==> src/rtl/rot_seq_pkg.sv <==
// rtl/rot_seq_pkg.sv - shared CPU datapath constants and rotate sequencer state encoding
package rot_seq_pkg;

    // Datapath width shared by the shift unit, ALU and rotate sequencer
    localparam int DATA_W = 8;

    // Rotate direction encoding for the dir input
    localparam logic DIR_RIGHT = 1'b0;
    localparam logic DIR_LEFT  = 1'b1;

    typedef enum logic [1:0] {
        ST_IDLE  = 2'd0,
        ST_PASS  = 2'd1,
        ST_SHIFT = 2'd2,
        ST_DONE  = 2'd3
    } state_t;

endpackage

==> src/rtl/rot_seq.sv <==
// rtl/rot_seq.sv - multi-cycle rotate sequencer driving the combinational shift unit
module rot_seq
    import rot_seq_pkg::*;
#(
    parameter int DATA_W = rot_seq_pkg::DATA_W,
    parameter int AMT_W  = 3
) (
    input  logic              clk,
    input  logic              rst,
    input  logic              start,
    input  logic              dir,
    input  logic [AMT_W-1:0]  amt,
    input  logic [DATA_W-1:0] din,
    output logic              busy,
    output logic              done,
    output logic [DATA_W-1:0] dout,
    output logic              cf_out,
    output logic [DATA_W-1:0] sh_a,
    output logic              fbus,
    output logic              frbus,
    output logic              flbus,
    input  logic [DATA_W-1:0] sh_w,
    input  logic              sh_cf
);

    state_t            state;
    logic [DATA_W-1:0] data;
    logic [AMT_W-1:0]  cnt;
    logic              dir_r;
    logic              cf;

    // The data register feeds the shift unit and is the visible result
    assign sh_a   = data;
    assign dout   = data;
    assign cf_out = cf;

    // Sequencer FSM; selects, busy and done are registered alongside the state
    // so they change only on the clock edge that enters the state they belong to
    always_ff @(posedge clk or posedge rst) begin
        if (rst) begin
            state <= ST_IDLE;
            data  <= '0;
            cnt   <= '0;
            dir_r <= DIR_RIGHT;
            cf    <= 1'b0;
            busy  <= 1'b0;
            done  <= 1'b0;
            fbus  <= 1'b0;
            frbus <= 1'b0;
            flbus <= 1'b0;
        end else begin
            case (state)
                ST_IDLE: begin
                    if (start) begin
                        data  <= din;
                        cnt   <= amt;
                        dir_r <= dir;
                        busy  <= 1'b1;
                        if (amt == '0) begin
                            // Zero rotation still makes one pass through the shift unit
                            state <= ST_PASS;
                            fbus  <= 1'b1;
                        end else begin
                            state <= ST_SHIFT;
                            frbus <= (dir == DIR_RIGHT);
                            flbus <= (dir == DIR_LEFT);
                        end
                    end
                end
                ST_PASS: begin
                    data  <= sh_w;
                    cf    <= 1'b0;
                    fbus  <= 1'b0;
                    done  <= 1'b1;
                    state <= ST_DONE;
                end
                ST_SHIFT: begin
                    data <= sh_w;
                    cf   <= sh_cf;
                    cnt  <= cnt - AMT_W'(1);
                    if (cnt == AMT_W'(1)) begin
                        // Last rotation: drop the select before the result is flagged
                        frbus <= 1'b0;
                        flbus <= 1'b0;
                        done  <= 1'b1;
                        state <= ST_DONE;
                    end else begin
                        frbus <= (dir_r == DIR_RIGHT);
                        flbus <= (dir_r == DIR_LEFT);
                    end
                end
                ST_DONE: begin
                    done  <= 1'b0;
                    busy  <= 1'b0;
                    state <= ST_IDLE;
                end
                default: begin
                    state <= ST_IDLE;
                end
            endcase
        end
    end

endmodule

==> config.mk <==
export PLATFORM = asap7
export DESIGN_NAME = rot_seq
export DESIGN_NICKNAME = d
export VERILOG_FILES = /design/src/rtl/rot_seq_pkg.sv /design/src/rtl/rot_seq.sv
export SDC_FILE = /design/constraint.sdc
export NUM_CORES = 1
export LEC_CHECK = 0
export ABC_AREA = 1
export CAP_MARGIN = 10
export CELL_PAD_IN_SITES_DETAIL_PLACEMENT = 0
export CELL_PAD_IN_SITES_GLOBAL_PLACEMENT = 1
export CORE_ASPECT_RATIO = 2
export CORE_MARGIN = 1
export CORE_UTILIZATION = 47
export CORNER = TC
export DETAILED_ROUTE_END_ITERATION = 12
export DONT_BUFFER_PORTS = 1
export PLACE_DENSITY_LB_ADDON = 0.1
export SLEW_MARGIN = 20
export SYNTH_ARGS = -nofsm -noshare
export SYNTH_HDL_FRONTEND = slang
export SYNTH_SLANG_ARGS = --single-unit
==> constraint.sdc <==
# times in ps, capacitances in fF
create_clock -name clk -period 320 [get_ports clk]
set_input_delay 64 -clock clk [delete_from_list [all_inputs] [get_ports clk]]
set_output_delay 64 -clock clk [all_outputs]
set_load 1 [all_outputs]
==> impl_metrics.toml, run 1 <==
[status]
status = "complete, no violations"

[floorplanning]
num_rows = 32
io-pin-count = 46
start_util = 0.482
dieArea_sq_um = 69.2
fp.coreArea_sq_um = 37.8
die_x_um = 6.40
die_h_um = 10.8

[worst_setup_path]
rr_worst_depth = 6
ff2ff_setup_slack_ps = 66
cp_slowest_cell = "DFFASRHQNx1"
crit_fanout = 16
worstPathRequired_ps = 363
r2r_end = "dout[4]"
r2r_start = "state[0]"
endpoint_kind = "register"
cp-start-kind = "register"
cp_cell_sequence = "NAND2x2 -> INVx2 -> AO21x1 -> BUFx3 -> NAND2x1 -> OAI21x1"
slowest_delay_ps = 95
crit_type = "register to register"
crit_arrival_ps = 297

[pwr]
power_mw = 0.447
irDropWorstVdd_v = 0.00482
p_leak_nw = 10.9
power_density_mw_per_mm2 = 21900

[timing]
slew_violations = 0
rsz0062_at_grt = "no"
final_hold_viol_count = 0
period_needed_ps = 254
worstMarginPinSlew_ps = 168
setup_viol = 0
totalNegativeSetupSlack_ps = 0
fmax_mhz = 3940
min_period_over_period = 0.793
setup_slack_ps = 66.2
max_slew_margin = 0.473
hold_ws_ps = 15.7
finClkSkew_ps = 4.13

[detailed_routing]
wl_per_cell_um = 1.51
ant_nets = 0
initialDrtViolationCount = 15
viasPerCell = 5.15
drt-total-wl_um = 329
num_vias = 1123
drt-pass1-iter-count = 2
drt_drc_violations_left = 0

[clocking]
cts_root_buf = "BUFx2"
clock_latency_ps = 47
clock-sinks = 20
cts-hold-fix-buffers = 0
postCtsSetupRepairBufs = 0
clk_pin_slew_ps = 35
cts.path.max_buffers = 2
cts_tree = "done"
cts.repair.resized = 0
cts_max_level = 1
cts_made_buffers = 3

[hold_path]
min_to = "dout[4]"
hold_start = "sh_w[4]"
hold_path.class = "primary input to register"
min_path_cells = 2

[logic_synthesis]
synth_seq_area_share = 0.416
yosysUniqueCellTypes = 20
synth_cells = 140
synth_seq_cells = 20
synth-warning-count = 1
syn_area_sq_um = 18.2
postSynthAreaPerCell_sq_um = 0.130

[placed_design]
place_hpwl_um = 273
gp_congestion = 0.518
pre_cts_ws_ps = 68.1
port_buffers = 0
place_inst = 214

[layout]
drive_above_1_share = 0.0909
diodes = 0
fin_nets = 179
fillers = 243
area_growth_pct = 11.8
stdcell_count = 218

[flow_run]
timing.max_cap.violations = 0

[global_route]
grt_max_degree = 21
grt_overflow = 0
grt_pass1_wl_um = 534
grt_usage = 0.0621
grt_pass1_vias = 1161
-- per-stage QoR --
step	cell area, sq um	utilization
2_1_floorplan	19.1	-
3_3_place_gp	20.0	0.529
3_5_place_dp	20.0	0.529
4_1_cts	20.4	0.539
5_1_grt	20.4	0.539
6_report	20.4	0.539
-- critical path: cells and delay by family (launching register included) --
family                 cells  cell delay [ps]
buffers and inverters      2               55
AO/OA/AOI/OAI              2               44
AND/OR/NAND/NOR            2               54
flip-flops                 1               95
-- flip-flops by register name (all words and copies together) (netlist names) --
name / count
busy: 1
cf_out: 1
cnt: 3
dir_r: 1
done: 1
dout: 8
fbus: 1
flbus: 1
frbus: 1
state: 2
-- synth_stat cells --
cell         number  share of area
NOR2x1           10          0.048
AND2x2            2         0.0096
TIEHIx1           1         0.0024
NAND2x1          18          0.086
AOI21x1          14          0.090
AND3x1            9          0.043
OAI21x1          15          0.096
INVx1            25          0.060
XOR2x2            1         0.0088
OR2x2             1         0.0048
OAI22x1           1         0.0080
BUFx12f           1          0.014
AOI211x1          1         0.0096
INVx2             1         0.0032
BUFx2            10          0.040
DFFASRHQNx1      20           0.42
AO22x1            1         0.0072
AO21x1            6          0.029
NAND2x2           1         0.0080
BUFx6f            2          0.016
-- area by class of cell --
type	instances	area [sq um]	share of cell area
tap	64	1.87	0.0916
tie	20	0.875	0.0429
inverter	26	1.15	0.0565
multi-input combinational	80	8.16	0.401
clock buffer	4	0.394	0.0193
sequential	20	7.58	0.372
timing repair buffer	4	0.350	0.0172
-- power by group --
group	total (mW)	internal, mW	switching, mW
Combinational	0.246	0.0864	0.160
Clock	0.0428	0.0202	0.0226
Sequential	0.158	0.129	0.0286
Total	0.447	0.236	0.211
-- per-layer routing --
layer  track usage  routed length (um)  part of all wire
M7               0                   0                 0
M6               0                   0                 0
M5          0.0259                  19             0.058
M4          0.0181                  25             0.076
M3           0.150                 184              0.56
M2           0.104                 100              0.30
-- worst max-delay path by stage --
stage	from	to	slack (ps)	cells past startpoint
after floorplan	state[0]	state[0]	85	6
after global placement	state[1]	done	70	6
after detailed placement	state[1]	done	68	6
after CTS	state[0]	dout[4]	67	6
after global routing	state[1]	done	60	6
final	state[0]	dout[4]	66	6
-- cell families (layout without fill, tap and decap cells) --
kind of cell	after synthesis	after routing	share of synthesized area
AOI/OAI and AO/OA	38	38	0.239
xor gates and xnor gates	1	1	0.00880
buffers and inverters	39	34	0.134
DFF	20	20	0.416
other	1	20	0.00240
and+or+nand+nor	41	41	0.200
-- placed cells by master, fill, tap and decap left out, drive strengths merged --
master and instances:
INV 26, DFFASRHQN 20, TIEHI 20, NAND2 19, OAI21 15, AOI21 14, NOR2 10, AND3 9
BUF 8, AO21 6, AND2 2, XOR2 1, OR2 1, AOI211 1, AO22 1, OAI22 1
No activity file was read; power rests on OpenSTA's default activity.
==> run 2, diff against run 1 <==
CORE_UTILIZATION = 43   (was 47)
clock period = 230 ps   (was 320 ps; I/O delays follow)
==> impl_metrics.toml, run 2 (synthesized netlist as in run 1, its figures left out) <==
[timing]
slew_violations = 0
final_hold_viol_count = 0
finClkSkew_ps = 3.65
worstMarginPinSlew_ps = 174
fmax_mhz = 4560
setup_viol = 0
rsz0062_at_grt = "no"
hold_ws_ps = 6.16
totalNegativeSetupSlack_ps = 0
min_period_over_period = 0.954
period_needed_ps = 219
max_slew_margin = 0.456

[detailed_routing]
wl_per_cell_um = 1.42
drt-total-wl_um = 347
drt_drc_violations_left = 0
wl_m4_um = 25
initialDrtViolationCount = 37
ant_nets = 0
dr_wl_m3_um = 198
drt-m2-wl_um = 98
top_layer = "M5"
num_vias = 1259
drt-pass1-iter-count = 2
viasPerCell = 5.14

[worst_setup_path]
r2r_end = "dout[2]"
worstPathRequired_ps = 274
cp-start-kind = "register"
cp-endpoint = "dout[2]"
crit_start = "state[1]"
endpoint_kind = "register"
ff2ff_setup_slack_ps = 11
crit_fanout = 6
crit_type = "register to register"
rr_worst_depth = 7
crit_arrival_ps = 263
r2r_start = "state[1]"

[pwr]
power_density_mw_per_mm2 = 30600
p_leak_nw = 13.7
irDropWorstVdd_v = 0.0115
power_mw = 0.694

[hold_path]
hold_path.class = "primary input to register"

[clocking]
clock_latency_ps = 47
cts_made_buffers = 3
cts_max_level = 1
cts_tree = "done"
cts_root_buf = "BUFx2"
cts.path.max_buffers = 2
clock-sinks = 20
clk_pin_slew_ps = 35

[placed_design]
gp_congestion = 0.517
place_inst = 227
place_hpwl_um = 278
port_buffers = 0

[layout]
largest_reg_flops = 8
diodes = 0
drive_above_1_share = 0.218
area_growth_pct = 24.5
layout_commonest_cell = "INVx1"
fin_nets = 204
stdcell_count = 245
most-common-layout-cells = "INVx1, DFFASRHQNx1, TIEHIx1, NAND2x1"
utilization = 0.561
fillers = 247

[floorplanning]
die_x_um = 6.60
die_h_um = 11.2
start_util = 0.451
dieArea_sq_um = 74.0
num_rows = 33
io-pin-count = 46
fp.coreArea_sq_um = 40.4

[global_route]
grt_usage = 0.0627
grt_max_degree = 21
grt_pass1_wl_um = 583
grt_pass1_vias = 1326
grt_overflow = 0

[status]
status = "complete, no violations"

[flow_run]
timing.max_cap.violations = 0
run 2: changes by cell type in the layout (fill, tap and decap cells not counted), sizes merged:
cell	delta
BUF	+25
run 2: critical path, cell delays in order, from the launching register on:
cell,delay (ps)
DFFASRHQNx1,71
BUFx3,29
NAND2x2,15
INVx2,11
AO21x1,29
BUFx3,30
NAND2x1,17
OAI21x1,13
run 2: area by class of cell:
class                      instances  area, sq um  area share
inverter                          26         1.15      0.0508
tap                               66         1.92      0.0848
clock buffer                       4        0.394      0.0174
multi-input combinational         80         8.16       0.360
sequential                        20         7.58       0.334
timing repair buffer              29         2.60       0.114
tie                               20        0.875      0.0386
run 2: how the worst min path moves through the flow:
stage	to	cells past startpoint	slack (ps)	from
final	frbus	3	6	dir
after global routing	frbus	3	5	dir
after CTS	frbus	3	6	dir
after detailed placement	cnt[1]	2	54	amt[1]
after global placement	cnt[1]	2	54	amt[1]
after floorplan	cnt[1]	2	54	amt[1]
run 2: per-stage QoR:
step / setup slack (ps) / instance area (sq um)
finish: 10.5 / 22.7
global placement: -0.195 / 21.2
global route: 1.97 / 22.7
detailed placement: -0.134 / 21.2
floorplan: -3.27 / 19.1
CTS: 0.530 / 22.6
run 2: repair_timing:
action                                  CTS  global route
endpoints found under the setup margin    5             9
hold endpoints to repair                 12             0
setup buffers                             1             1
hold buffers                             12             0
gates resized for setup                   0             0
pin swaps                                 0             0
run 2: report_power, final:
part | switching, mW | internal, mW | leakage, nW
Sequential | 0.0295 | 0.180 | 3.50
Combinational | 0.249 | 0.176 | 9.76
Clock | 0.0323 | 0.0280 | 0.443
Total | 0.311 | 0.383 | 13.7
run 2: metal layers:
metal | track usage | vias up
M7 | 0 | -
M6 | 0 | 0
M5 | 0.0291 | 0
M4 | 0.0186 | 39
M3 | 0.148 | 65
M2 | 0.104 | 668
M1 | - | 487
